### src/rtl/dac_serializer.sv
// ---------------------------------------------------------------------------
// dac_serializer
//
// Purpose:
//   Takes the 8-bit attenuated wave sample and writes it to an external
//   MCP4901-class SPI DAC. A free-running sample counter produces the
//   sample-rate tick. Each accepted tick latches one 16-bit write word
//   {CFG, wave, 4'b0000}. The word is shifted out MSB first and then
//   committed with an LDAC strobe.
//
// Ports:
//   clk         in   system clock
//   reset       in   asynchronous, active-high reset
//   enable      in   when low, ticks do not start new frames
//   wave[7:0]   in   unsigned sample, captured only on an accepted tick
//   dac_cs_n    out  DAC chip select, active low
//   dac_sck     out  DAC serial clock, idles low
//   dac_sdi     out  DAC serial data, MSB first
//   dac_ldac_n  out  DAC output latch strobe, active low
//   busy        out  high while a frame (SETUP..LDAC) is in progress
//   sample_tick out  one-cycle pulse at every sample-counter wrap
//   overrun     out  one-cycle pulse when a tick is dropped because busy
//
// Every output is driven directly by a flop.
// ---------------------------------------------------------------------------
module dac_serializer #(
  parameter int         CLK_DIV    = 4,
  parameter int         SAMPLE_DIV = 1000,
  parameter logic [3:0] CFG        = 4'b0011
) (
  input  logic       clk,
  input  logic       reset,
  input  logic       enable,
  input  logic [7:0] wave,
  output logic       dac_cs_n,
  output logic       dac_sck,
  output logic       dac_sdi,
  output logic       dac_ldac_n,
  output logic       busy,
  output logic       sample_tick,
  output logic       overrun
);

  // Counter widths. A width of at least 1 is kept when CLK_DIV is 1.
  localparam int SW = (SAMPLE_DIV > 1) ? $clog2(SAMPLE_DIV) : 1;
  localparam int HW = (CLK_DIV > 1) ? $clog2(CLK_DIV) : 1;

  localparam logic [SW-1:0] S_LAST  = SW'(SAMPLE_DIV - 1);
  localparam logic [HW-1:0] HP_LAST = HW'(CLK_DIV - 1);

  typedef enum logic [2:0] {
    S_IDLE,
    S_SETUP,
    S_SHIFT,
    S_CSHI,
    S_LDAC
  } state_t;

  state_t          state_q, state_d;
  logic [SW-1:0]   samp_cnt_q, samp_cnt_d;
  logic [HW-1:0]   hp_cnt_q, hp_cnt_d;
  logic [4:0]      bit_cnt_q, bit_cnt_d;     // counts sck falls, 0..16
  logic [15:0]     shift_q, shift_d;
  logic            go_q, go_d;               // accepted tick: start a frame
  logic            tick_q, tick_d;
  logic            overrun_q, overrun_d;
  logic            cs_n_q, cs_n_d;
  logic            sck_q, sck_d;
  logic            sdi_q, sdi_d;
  logic            ldac_n_q, ldac_n_d;
  logic            busy_q, busy_d;
  logic            hp_last;
  logic            frame_active_d;

  assign hp_last = (hp_cnt_q == HP_LAST);

  always_comb begin
    // Sample counter free-runs regardless of enable or the frame state.
    samp_cnt_d = (samp_cnt_q == S_LAST) ? '0 : samp_cnt_q + 1'b1;
    // Computed from the next count so that tick_q is high exactly while
    // the counter sits at SAMPLE_DIV-1.
    tick_d     = (samp_cnt_d == S_LAST);

    state_d   = state_q;
    hp_cnt_d  = hp_cnt_q;
    bit_cnt_d = bit_cnt_q;
    shift_d   = shift_q;
    sck_d     = sck_q;

    case (state_q)
      S_IDLE: begin
        sck_d     = 1'b0;
        hp_cnt_d  = '0;
        bit_cnt_d = '0;
        // go_q coincides with the tick cycle, so wave is captured here.
        if (go_q) begin
          shift_d = {CFG, wave, 4'b0000};
          state_d = S_SETUP;
        end
      end

      S_SETUP: begin
        if (hp_last) begin
          hp_cnt_d = '0;
          sck_d    = 1'b1;               // first rise opens SHIFT
          state_d  = S_SHIFT;
        end else begin
          hp_cnt_d = hp_cnt_q + 1'b1;
        end
      end

      S_SHIFT: begin
        if (hp_last) begin
          hp_cnt_d = '0;
          if (sck_q) begin
            // Falling edge: advance data so it is settled a full half
            // period before the next rise.
            sck_d     = 1'b0;
            shift_d   = {shift_q[14:0], 1'b0};
            bit_cnt_d = bit_cnt_q + 1'b1;
          end else if (bit_cnt_q == 5'd16) begin
            // Low half period after the 16th fall has completed.
            bit_cnt_d = '0;
            state_d   = S_CSHI;
          end else begin
            sck_d = 1'b1;
          end
        end else begin
          hp_cnt_d = hp_cnt_q + 1'b1;
        end
      end

      S_CSHI: begin
        if (hp_last) begin
          hp_cnt_d = '0;
          state_d  = S_LDAC;
        end else begin
          hp_cnt_d = hp_cnt_q + 1'b1;
        end
      end

      S_LDAC: begin
        if (hp_last) begin
          hp_cnt_d = '0;
          state_d  = S_IDLE;
        end else begin
          hp_cnt_d = hp_cnt_q + 1'b1;
        end
      end

      default: begin
        state_d  = S_IDLE;
        hp_cnt_d = '0;
        sck_d    = 1'b0;
      end
    endcase

    // The accept/drop decision uses the state the tick cycle will have.
    // This keeps go_q and overrun_q aligned with tick_q.
    go_d      = tick_d && enable && (state_d == S_IDLE);
    overrun_d = tick_d && enable && (state_d != S_IDLE);

    // Pin values are derived from the next state, so they change on the
    // same edge as the state itself.
    frame_active_d = (state_d == S_SETUP) || (state_d == S_SHIFT);
    cs_n_d         = !frame_active_d;
    sdi_d          = frame_active_d ? shift_d[15] : 1'b0;
    ldac_n_d       = (state_d != S_LDAC);
    busy_d         = (state_d != S_IDLE);
  end

  always_ff @(posedge clk or posedge reset) begin
    if (reset) begin
      state_q    <= S_IDLE;
      samp_cnt_q <= '0;
      hp_cnt_q   <= '0;
      bit_cnt_q  <= '0;
      shift_q    <= '0;
      go_q       <= 1'b0;
      tick_q     <= 1'b0;
      overrun_q  <= 1'b0;
      cs_n_q     <= 1'b1;
      sck_q      <= 1'b0;
      sdi_q      <= 1'b0;
      ldac_n_q   <= 1'b1;
      busy_q     <= 1'b0;
    end else begin
      state_q    <= state_d;
      samp_cnt_q <= samp_cnt_d;
      hp_cnt_q   <= hp_cnt_d;
      bit_cnt_q  <= bit_cnt_d;
      shift_q    <= shift_d;
      go_q       <= go_d;
      tick_q     <= tick_d;
      overrun_q  <= overrun_d;
      cs_n_q     <= cs_n_d;
      sck_q      <= sck_d;
      sdi_q      <= sdi_d;
      ldac_n_q   <= ldac_n_d;
      busy_q     <= busy_d;
    end
  end

  assign dac_cs_n    = cs_n_q;
  assign dac_sck     = sck_q;
  assign dac_sdi     = sdi_q;
  assign dac_ldac_n  = ldac_n_q;
  assign busy        = busy_q;
  assign sample_tick = tick_q;
  assign overrun     = overrun_q;

endmodule

### config.mk
export PLATFORM = asap7
export DESIGN_NAME = dac_serializer
export DESIGN_NICKNAME = d
export VERILOG_FILES = /design/src/rtl/dac_serializer.sv
export SDC_FILE = /design/constraint.sdc
export NUM_CORES = 1
export LEC_CHECK = 0
export BUFFER_PORTS_ARGS = -buffer_cell BUFx4_ASAP7_75t_R
export CORE_MARGIN = 1
export CORE_UTILIZATION = 59
export CORNER = BC
export CTS_CLUSTER_DIAMETER = 8
export DETAILED_ROUTE_END_ITERATION = 7
export PLACE_DENSITY = 0.83
export SYNTH_ARGS = -nofsm -noshare
export SYNTH_HDL_FRONTEND = slang
export SYNTH_SLANG_ARGS = --single-unit
### constraint.sdc
# times in ps, capacitances in fF
create_clock -name clk -period 270 [get_ports clk]
set_input_delay 27 -clock clk [delete_from_list [all_inputs] [get_ports clk]]
set_output_delay 27 -clock clk [all_outputs]
set_load 0.5 [all_outputs]
==> impl_summary.log, run 1 <==
[metrics] status: finished, final reports clean
[metrics] largest delay contributor family on the critical path: simple AND/OR/NAND/NOR gates
[metrics] P_int: 185 uW
[metrics] number of top-level pins: 18
[metrics] num rows: 25
[metrics] Mapped Avg Cell Area: 0.152 um2
[metrics] part of the power in combinational logic: 0.059
[metrics] pre-CTS setup slack: roughly 54 ps
[metrics] setup tns final: 0 ps
[metrics] data arrival at the endpoint of the critical path: ~250 ps
[metrics] H-tree depth: 2
[metrics] Min-Delay Path Class: input port to flop
[metrics] crit-path max cell delay: 58 ps
[metrics] endpoint type of the worst setup path: flop
[metrics] count of instances resized after the clock tree is built: 0
[metrics] Overall Power: ~260 uW
[metrics] static power due to leakage: 15.9 nW
[metrics] peak clock frequency supported by timing: around 4500 MHz
[metrics] Relative slew margins: 0.669
[metrics] clock-pin transition on the worst setup and hold timing paths: around 26 ps
[metrics] half-perimeter wire length after placement: 338 um
[metrics] unrepaired setup endpoints after global routing: false
[metrics] part of the power in registers: 0.486
[metrics] worst path bufs/invs: 0
[metrics] insertion delay of the later-clocked pin in the worst-skew pair: 39 ps
[metrics] post-route ant nets: 0
[metrics] M2 routed wirelength after detailed routing: between 150 and 200 um
[metrics] final critical path time including I/O delays and setup: between 200 and 250 ps
[metrics] TritonCTS clock tree: done
[metrics] M3 wire len: roughly 240 um
[metrics] Sw Ratio: 0.300
[metrics] count of buffers from port buffering: 17
[metrics] fraction of final layout cells with drive strength greater than 1: 0.216
[metrics] M4 layer wire length in the routed design: ~33 um
[metrics] yosys warns: 1
[metrics] Final Worst Setup Slack: between 40 and 50 ps
[metrics] vertical die dimension: 8.98 um
[metrics] Die Width: around 9.0 um
[metrics] worst-margin pin slew: ~110 ps
[metrics] post-synthesis sequential element count: 40
[metrics] routed wirelength normalized by instance count: 1.48 um
[metrics] Crit Path Max Fanout: 6
[metrics] Layout Skew: roughly 3.7 ps
[metrics] data required time at the worst endpoint: around 300 ps
[metrics] Final #Nets: 260
[metrics] final critical-path share of the clock period: 0.827
[metrics] max-slew violations: 0
[metrics] clock root buffer: BUFx2_ASAP7_75t_R
[metrics] buffers inserted during post-CTS setup optimization: 0
[metrics] slowest cell on the critical path: DFFASRHQNx1_ASAP7_75t_R
[metrics] weighted congestion at the end of routability-driven global placement: 0.512
[metrics] Std-Cell Core Area: approximately 47 um2
[metrics] Ant. Diodes: 0
[metrics] vias in the first global route: between 1500 and 2000
[metrics] total of max-cap violations: 0
[metrics] net switching power: 79.3 uW
[metrics] worst ir drop on vdd: ~2.7 mV
[metrics] Initial Util: 0.617
[metrics] GR Overflow Total: 0
[metrics] Distinct cells, synth: 34
[metrics] first-pass iteration count of the detailed router: 3
[metrics] number of design rule violations left after detail routing: 0
[metrics] CP cell instances: OR5x1 -> OR4x1 -> XOR2x2 -> AND2x2 -> AND4x2
[metrics] count of filler cells inserted in the layout: between 200 and 250
[metrics] Clock Power Share: 0.454
[metrics] Hold Vio Cnt, Final: 0
[metrics] Global Route Usage Sum: 0.0762
[metrics] end-of-flow core utilization: 0.731
[metrics] total number of vias: around 1900
[metrics] power per cell area: around 7700 nW/um2
[metrics] detailed-route vias per instance: 6.33
[metrics] number of buffers on the longest clock path: 2
[metrics] fraction of the yosys area taken by sequential cells: 0.527
[metrics] DR iter-0 viols: 51
[metrics] area of the die: 80.7 um2
[metrics] post-synthesis instance total: 189
[metrics] number of buffers inserted during clock tree synthesis: 5
[metrics] wire length of the first global-routing pass: 775 um
[metrics] total standard cell area after synthesis: around 29 um2
[metrics] Setup Viol. Count Final: 0
[metrics] maximum number of pins on one net before global-route repair: 17
[metrics] hold buffer count at cts: 0
[metrics] type of the setup path with the least slack: flop to flop
[metrics] TritonCTS Sinks: 40
[metrics] area overhead of the layout relative to synthesis: 18.5%
[metrics] startpoint types: flop
[metrics] Routed Wire Length: roughly 440 um
[metrics] highest layer used for signal routing: M5
[per-layer routing]
layer,vias to the layer above,global-route usage
M7,-,0
M6,0,0
M5,0,0.0236
M4,16,0.0215
M3,90,0.163
M2,1072,0.161
M1,721,-
[through the flow]
step                cells  hold slack (ps)  area, um2
floorplan             228             30.7       30.5
global placement      292             39.2       33.4
detailed placement    292             39.1       33.4
CTS                   300             3.70       34.1
global route          300             2.06       34.1
finish                300             4.61       34.1
[cell families after synthesis]
kind of cell / Yosys count / synth area share
xor+xnor: 6 / 0.0334
buf+inv: 37 / 0.0679
other cells: 1 / 0.00152
simple gates: 68 / 0.223
flops: 40 / 0.527
compound gates: 37 / 0.147
[cells in the final DEF, fill, tap and decap left out, drive strengths merged, types with 3 or more instances in the layout]
cell,count
DFFASRHQN,40
XOR2,4
OR4,5
OR3,10
BUF,29
AND4,6
AND2,9
OR2,3
NAND2,15
AO21,13
AND3,7
OAI21,4
AO32,7
TIEHI,40
INV,30
NOR2,7
[state kept, by name, indices dropped and copies added (netlist names), 2 cells and up]
| signal | count |
|---|---|
| shift_q | 12 |
| samp_cnt_q | 10 |
| bit_cnt_q | 5 |
| state_q | 3 |
| hp_cnt_q | 2 |
[power groups by stage]
stage	Clock, mW	Combinational [mW]	Sequential, mW
3_3_place_gp	0	0.0155	0.133
5_1_grt	0.128	0.0167	0.128
4_1_cts	0.122	0.0155	0.128
3_5_place_dp	0	0.0155	0.133
6_report	0.120	0.0157	0.128
2_1_floorplan	0	0.00871	0.133
[layout make-up]
type                    instances  area (um2)  share of cell area
tie cells                      40        1.75              0.0513
clock buffers                   8       0.685              0.0201
inverters                      30        1.36              0.0397
repair buffers                 21        2.08              0.0611
flip-flops and latches         40        15.2               0.444
multi-input cells             111        11.6               0.341
well taps                      50        1.46              0.0427
[final timing paths]
check	slack [ps]	startpoint	depth (start not counted)	end
hold / removal	5	wave[0]	2	shift_q[4]$_DFFE_PP0P_
hold reg to reg	39	shift_q[13]$_DFFE_PP0P_	1	shift_q[14]$_DFFE_PP0P_
max in group asynchronous	197	reset	3	dac_sck$_DFFE_PP0P_
setup / recovery	47	samp_cnt_q[0]$_DFF_PP0_	5	go_q$_DFF_PP0_
setup reg to reg	47	samp_cnt_q[0]$_DFF_PP0_	5	go_q$_DFF_PP0_
min in group asynchronous	13	reset	2	bit_cnt_q[2]$_DFFE_PP0P_
[cell usage after synthesis]
cell type                 n  area [um2]
AO32x1_ASAP7_75t_R        7       0.816
AND3x1_ASAP7_75t_R        7       0.612
BUFx6f_ASAP7_75t_R        1       0.146
BUFx2_ASAP7_75t_R         5       0.365
OR4x1_ASAP7_75t_R         5       0.510
AO21x1_ASAP7_75t_R       13        1.14
AOI211x1_ASAP7_75t_R      1       0.175
AND5x1_ASAP7_75t_R        2       0.233
INVx4_ASAP7_75t_R         1      0.0875
NAND3x1_ASAP7_75t_R       1       0.160
OA21x2_ASAP7_75t_R        2       0.204
AO221x1_ASAP7_75t_R       1       0.146
DFFASRHQNx1_ASAP7_75t_R  40        15.2
NOR2x1_ASAP7_75t_R        7       0.612
AND4x1_ASAP7_75t_R        5       0.510
AND2x2_ASAP7_75t_R        9       0.787
AOI21x1_ASAP7_75t_R       1       0.117
NOR3x1_ASAP7_75t_R        2       0.321
OR2x2_ASAP7_75t_R         3       0.262
OR5x1_ASAP7_75t_R         1       0.117
XNOR2x2_ASAP7_75t_R       2       0.321
AO22x1_ASAP7_75t_R        2       0.262
OAI22x1_ASAP7_75t_R       1       0.146
OAI21x1_ASAP7_75t_R       4       0.467
XOR2x2_ASAP7_75t_R        4       0.642
TIEHIx1_ASAP7_75t_R       1      0.0437
BUFx3_ASAP7_75t_R         1      0.0875
OR3x1_ASAP7_75t_R        10       0.875
AO211x2_ASAP7_75t_R       1       0.233
OA211x2_ASAP7_75t_R       2       0.233
INVx1_ASAP7_75t_R        29        1.27
AOI22x1_ASAP7_75t_R       2       0.292
AND4x2_ASAP7_75t_R        1       0.117
NAND2x1_ASAP7_75t_R      15        1.31
No activity file was read; power rests on OpenSTA's default activity.
==> run 2, diff against run 1 <==
==> constraint.sdc (replaced) <==
# times in ps, capacitances in fF
create_clock -name clk -period 230 [get_ports clk]
set_input_delay 23 -clock clk [delete_from_list [all_inputs] [get_ports clk]]
set_output_delay 23 -clock clk [all_outputs]
set_load 0.5 [all_outputs]
==> impl_summary.log, run 2 (same netlist as run 1, synthesis figures left out) <==
[metrics] Min-Delay Path Class: input port to flop
[metrics] type of the setup path with the least slack: flop to flop
[metrics] maximum number of pins on one net before global-route repair: 18
[metrics] count of buffers from port buffering: 17
[metrics] vias in the first global route: around 1700
[metrics] worst ir drop on vdd: roughly 2.4 mV
[metrics] Die Width: about 9 um
[metrics] count of filler cells inserted in the layout: between 200 and 250
[metrics] biggest regs: shift_q: 12 flops, samp_cnt_q: 10 flops, bit_cnt_q: 5 flops
[metrics] H-tree depth: 2
[metrics] count of instances resized after the clock tree is built: 0
[metrics] Largest register FFs: 12
[metrics] Hold Vio Cnt, Final: 0
[metrics] data required time at the worst endpoint: around 260 ps
[metrics] Routed Wire Length: roughly 440 um
[metrics] TritonCTS Sinks: 40
[metrics] power per cell area: ~9000 nW/um2
[metrics] GR Overflow Total: 0
[metrics] total number of vias: approximately 1900
[metrics] Layout Skew: ~4.0 ps
[metrics] multi-input logic area: between 10 and 15 um2
[metrics] TritonCTS clock tree: done
[metrics] area of the die: 80.7 um2
[metrics] Ant. Diodes: 0
[metrics] instance area at placement: between 30 and 40 um2
[metrics] Std-Cell Core Area: 46.7 um2
[metrics] final critical path time including I/O delays and setup: 212 ps
[metrics] area overhead of the layout relative to synthesis: 20.9%
[metrics] most used cells in the layout excluding fill and tap cells: DFFASRHQNx1_ASAP7_75t_R, TIEHIx1_ASAP7_75t_R, INVx1_ASAP7_75t_R
[metrics] weighted congestion at the end of routability-driven global placement: between 0.5 and 0.6
[metrics] detailed-route vias per instance: roughly 6.1
[metrics] setup tns final: 0 ps
[metrics] data arrival at the endpoint of the critical path: roughly 240 ps
[metrics] Relative slew margins: 0.667
[metrics] Largest Register: shift_q
[metrics] unrepaired setup endpoints after global routing: false
[metrics] status: finished, final reports clean
[metrics] insertion delay of the later-clocked pin in the worst-skew pair: a little under 40 ps
[metrics] Global Route Usage Sum: 0.0717
[metrics] largest delay contributor family on the critical path: simple AND/OR/NAND/NOR gates
[metrics] Crit Path Max Fanout: 5
[metrics] crit-path max cell delay: roughly 51 ps
[metrics] wire length of the first global-routing pass: around 730 um
[metrics] FF/Latch Area: 15.2 um2
[metrics] CP cell instances: OR5x1 -> OR4x1 -> XOR2x2 -> AND2x2 -> AND4x2
[metrics] half-perimeter wire length after placement: about 340 um
[metrics] Initial Util: 0.617
[metrics] worst path bufs/invs: 0
[metrics] peak clock frequency supported by timing: 4710 MHz
[metrics] routed wirelength normalized by instance count: about 1.4 um
[metrics] Setup Viol. Count Final: 0
[metrics] number of top-level pins: 18
[metrics] Final #Nets: ~270
[metrics] DR iter-0 viols: 45
[metrics] final design instance area without fill: 34.8 um2
[metrics] static power due to leakage: between 15 and 20 nW
[metrics] first-pass iteration count of the detailed router: 4
[metrics] vertical die dimension: between 8 and 9 um
[metrics] slowest cell on the critical path: DFFASRHQNx1_ASAP7_75t_R
[metrics] final critical-path share of the clock period: 0.924
[metrics] number of buffers on the longest clock path: 2
[metrics] endpoint type of the worst setup path: flop
[metrics] post-route ant nets: 0
[metrics] num rows: 25
[metrics] number of buffers inserted during clock tree synthesis: 5
[metrics] total of max-cap violations: 0
[metrics] clock root buffer: BUFx2_ASAP7_75t_R
[metrics] number of design rule violations left after detail routing: 0
[metrics] clock-pin transition on the worst setup and hold timing paths: 25 ps
[metrics] startpoint types: flop
[metrics] worst-margin pin slew: 107 ps
[metrics] max-slew violations: 0
[metrics] fraction of final layout cells with drive strength greater than 1: 0.237
[metrics] worst hold margin: ~4.2 ps
==> run 2: changes by cell type in the layout (fill, tap and decap cells not counted), sizes merged <==
cell  before  now
BUF       29   36
==> run 2: cell type report <==
| cell class | count | area share |
|---|---|---|
| flip-flops and latches | 40 | 0.436 |
| multi-input cells | 111 | 0.334 |
| repair buffers | 29 | 0.0796 |
| tie cells | 40 | 0.0503 |
| well taps | 50 | 0.0419 |
| inverters | 30 | 0.0390 |
| clock buffers | 7 | 0.0193 |
==> run 2: report_power, final <==
part           switching (mW)  internal [mW]  leakage, nW
Combinational          0.0125        0.00733         12.1
Sequential                  0          0.151         4.14
Clock                  0.0792         0.0642        0.489
==> run 2: worst paths after layout <==
check | start | slack, ps | to | cells past startpoint
min in group asynchronous | reset | 10 | bit_cnt_q[2]$_DFFE_PP0P_ | 2
worst min register to register | shift_q[13]$_DFFE_PP0P_ | 41 | shift_q[14]$_DFFE_PP0P_ | 1
worst min-delay path | wave[1] | 4 | shift_q[5]$_DFFE_PP0P_ | 2
worst max register to register | samp_cnt_q[2]$_DFF_PP0_ | 18 | go_q$_DFF_PP0_ | 5
worst max-delay path | samp_cnt_q[2]$_DFF_PP0_ | 18 | go_q$_DFF_PP0_ | 5
max in group asynchronous | reset | 161 | hp_cnt_q[0]$_DFF_PP0_ | 3
==> run 2: stage by stage <==
step	power [mW]	setup WS [ps]	util	instances
floorplan	0.166	22.3	-	228
global placement	0.175	23.3	0.730	299
detailed placement	0.175	21.7	0.730	299
CTS	0.315	18.2	0.744	306
global route	0.323	13.4	0.746	307
finish	0.314	17.6	0.746	307
==> run 2: per-layer routing <==
layer	track usage	wire length (um)
M4	0.0194	42
M3	0.154	230
M6	0	0
M2	0.150	152
M7	0	0
M5	0.0231	9
==> run 2: what timing repair did <==
action | in CTS | in global routing
hold buffers | 0 | 1
endpoints found under the setup margin | 0 | 0
endpoints found under the hold margin | 0 | 1
setup buffers | 0 | 0
==> run 3, diff against run 2 <==
--- a/config.mk
+++ b/config.mk
@@ -6,8 +6,10 @@
 export NUM_CORES = 1
 export LEC_CHECK = 0
 export BUFFER_PORTS_ARGS = -buffer_cell BUFx4_ASAP7_75t_R
+export CELL_PAD_IN_SITES_DETAIL_PLACEMENT = 1
+export CELL_PAD_IN_SITES_GLOBAL_PLACEMENT = 1
 export CORE_MARGIN = 1
-export CORE_UTILIZATION = 59
+export CORE_UTILIZATION = 48
 export CORNER = BC
 export CTS_CLUSTER_DIAMETER = 8
 export DETAILED_ROUTE_END_ITERATION = 7
==> impl_summary.log, run 3 (same netlist as run 1, synthesis figures left out) <==
[metrics] status: finished, final reports clean
[metrics] DR iter-0 viols: 45
[metrics] worst-margin pin slew: 93.7 ps
[metrics] Largest Register: shift_q
[metrics] post-route ant nets: 0
[metrics] count of instances resized after the clock tree is built: 0
[metrics] routed wirelength normalized by instance count: approximately 1.6 um
[metrics] count of cells along the worst register-to-register path: 5
[metrics] vertical die dimension: just under 10 um
[metrics] final critical-path share of the clock period: 0.930
[metrics] data required time at the worst endpoint: approximately 260 ps
[metrics] Die Width: between 9 and 10 um
[metrics] endpoint type of the worst setup path: flop
[metrics] peak clock frequency supported by timing: approximately 4700 MHz
[metrics] wire length of the first global-routing pass: 827 um
[metrics] Hold Vio Cnt, Final: 0
[metrics] maximum number of pins on one net before global-route repair: 19
[metrics] Min-Delay Path Class: input port to flop
[metrics] clock root buffer: BUFx2_ASAP7_75t_R
[metrics] hold buffer count at cts: 1
[metrics] vias in the first global route: approximately 1800
[metrics] net switching power: 93.1 uW
[metrics] Relative slew margins: 0.707
[metrics] H-tree depth: 2
[metrics] number of buffers on the longest clock path: 2
[metrics] most used cells in the layout excluding fill and tap cells: DFFASRHQNx1_ASAP7_75t_R, TIEHIx1_ASAP7_75t_R, INVx1_ASAP7_75t_R
[metrics] clock-pin transition on the worst setup and hold timing paths: 26 ps
[metrics] P_int: between 200 and 250 uW
[metrics] setup tns final: 0 ps
[metrics] weighted congestion at the end of routability-driven global placement: approximately 0.5
[metrics] area of the die: ~95 um2
[metrics] static power due to leakage: approximately 17 nW
[metrics] Routed Wire Length: 495 um
[metrics] Largest register FFs: 12
[metrics] instance area at placement: roughly 34 um2
[metrics] buffers inserted during post-CTS setup optimization: 0
[metrics] Final Worst Setup Slack: between 15 and 20 ps
[metrics] half-perimeter wire length after placement: roughly 380 um
[metrics] number of buffers inserted during clock tree synthesis: 5
[metrics] Clock Power Share: 0.461
[metrics] final critical path time including I/O delays and setup: ~210 ps
[metrics] insertion delay of the later-clocked pin in the worst-skew pair: 38 ps
[metrics] Ant. Diodes: 0
[metrics] TritonCTS Sinks: 40
[metrics] biggest regs: shift_q: 12 flops, samp_cnt_q: 10 flops, bit_cnt_q: 5 flops
[metrics] startpoint types: flop
[metrics] part of the power in registers: 0.479
[metrics] power per cell area: 9020 nW/um2
[metrics] total number of vias: approximately 1900
[metrics] Initial Util: 0.496
[metrics] total of max-cap violations: 0
[metrics] Overall Power: between 300 and 400 uW
[metrics] Layout Skew: 3.35 ps
[metrics] number of cells on the worst hold path: 2
[metrics] num rows: 28
[metrics] number of design rule violations left after detail routing: 0
[metrics] pre-CTS setup slack: ~20 ps
[metrics] data arrival at the endpoint of the critical path: between 200 and 250 ps
[metrics] type of the setup path with the least slack: flop to flop
[metrics] Setup Viol. Count Final: 0
[metrics] TritonCTS clock tree: done
[metrics] area overhead of the layout relative to synthesis: 21.2%
[metrics] detailed-route vias per instance: approximately 6.1
[metrics] GR Overflow Total: 0
[metrics] Std-Cell Core Area: between 50 and 60 um2
[metrics] count of buffers from port buffering: 17
[metrics] first-pass iteration count of the detailed router: 3
[metrics] fraction of final layout cells with drive strength greater than 1: 0.234
[metrics] Crit Path Max Fanout: 5
[metrics] unrepaired setup endpoints after global routing: false
[metrics] Final #Nets: 267
[metrics] worst hold margin: 3.17 ps
[metrics] worst ir drop on vdd: approximately 2.9 mV
[metrics] Global Route Usage Sum: 0.0669
[metrics] max-slew violations: 0
[metrics] Sw Ratio: 0.296
[metrics] number of top-level pins: 18
[metrics] part of the power in combinational logic: 0.060
[metrics] final design instance area without fill: 34.9 um2
run 3: changes by cell type in the layout (fill, tap and decap cells not counted), sizes merged:
cell  change
BUF       -1
run 3: worst paths after layout:
check                                   startpoint                 endpoint  slack (ps)
max                        samp_cnt_q[2]$_DFF_PP0_           go_q$_DFF_PP0_          16
max in group asynchronous                    reset  samp_cnt_q[4]$_DFF_PP0_         161
min in group asynchronous                    reset        dac_sdi$_DFF_PP0_           6
min                                        wave[1]   shift_q[5]$_DFFE_PP0P_           3
min reg2reg                shift_q[13]$_DFFE_PP0P_  shift_q[14]$_DFFE_PP0P_          40
max reg2reg                samp_cnt_q[2]$_DFF_PP0_           go_q$_DFF_PP0_          16
run 3: cell type report:
class,count,area (um2)
clock buffer,7,0.671
fill,422,23.1
inverter,30,1.36
multi-input combinational,111,11.6
sequential,40,15.2
tap,56,1.63
tie,40,1.75
timing repair buffer,28,2.68
run 3: power by group through the flow:
stage	clock network (mW)	logic, mW	registers [mW]
2_1_floorplan	0	0.0102	0.156
3_3_place_gp	0	0.0182	0.156
3_5_place_dp	0	0.0183	0.156
4_1_cts	0.146	0.0187	0.151
5_1_grt	0.152	0.0202	0.151
6_report	0.145	0.0190	0.151
run 3: per-stage QoR:
| stage | instances | util |
|---|---|---|
| 3_3_place_gp | 304 | 0.589 |
| 5_1_grt | 312 | 0.602 |
| 2_1_floorplan | 228 | - |
| 4_1_cts | 312 | 0.602 |
| 6_report | 312 | 0.602 |
| 3_5_place_dp | 304 | 0.589 |
run 3: worst max-delay path: stages, from the launching register on:
cell	delay, ps
DFFASRHQNx1_ASAP7_75t_R	52
OR5x1_ASAP7_75t_R	45
OR4x1_ASAP7_75t_R	35
XOR2x2_ASAP7_75t_R	28
AND2x2_ASAP7_75t_R	17
AND4x2_ASAP7_75t_R	25
run 3: routing by layer:
metal | wire length (um) | vias to the layer above | track usage
M1 | - | 734 | -
M3 | 260 | 78 | 0.137
M7 | 0 | - | 0
M2 | 191 | 1086 | 0.147
M5 | 14 | 0 | 0.0193
M6 | 0 | 0 | 0
M4 | 28 | 18 | 0.0224
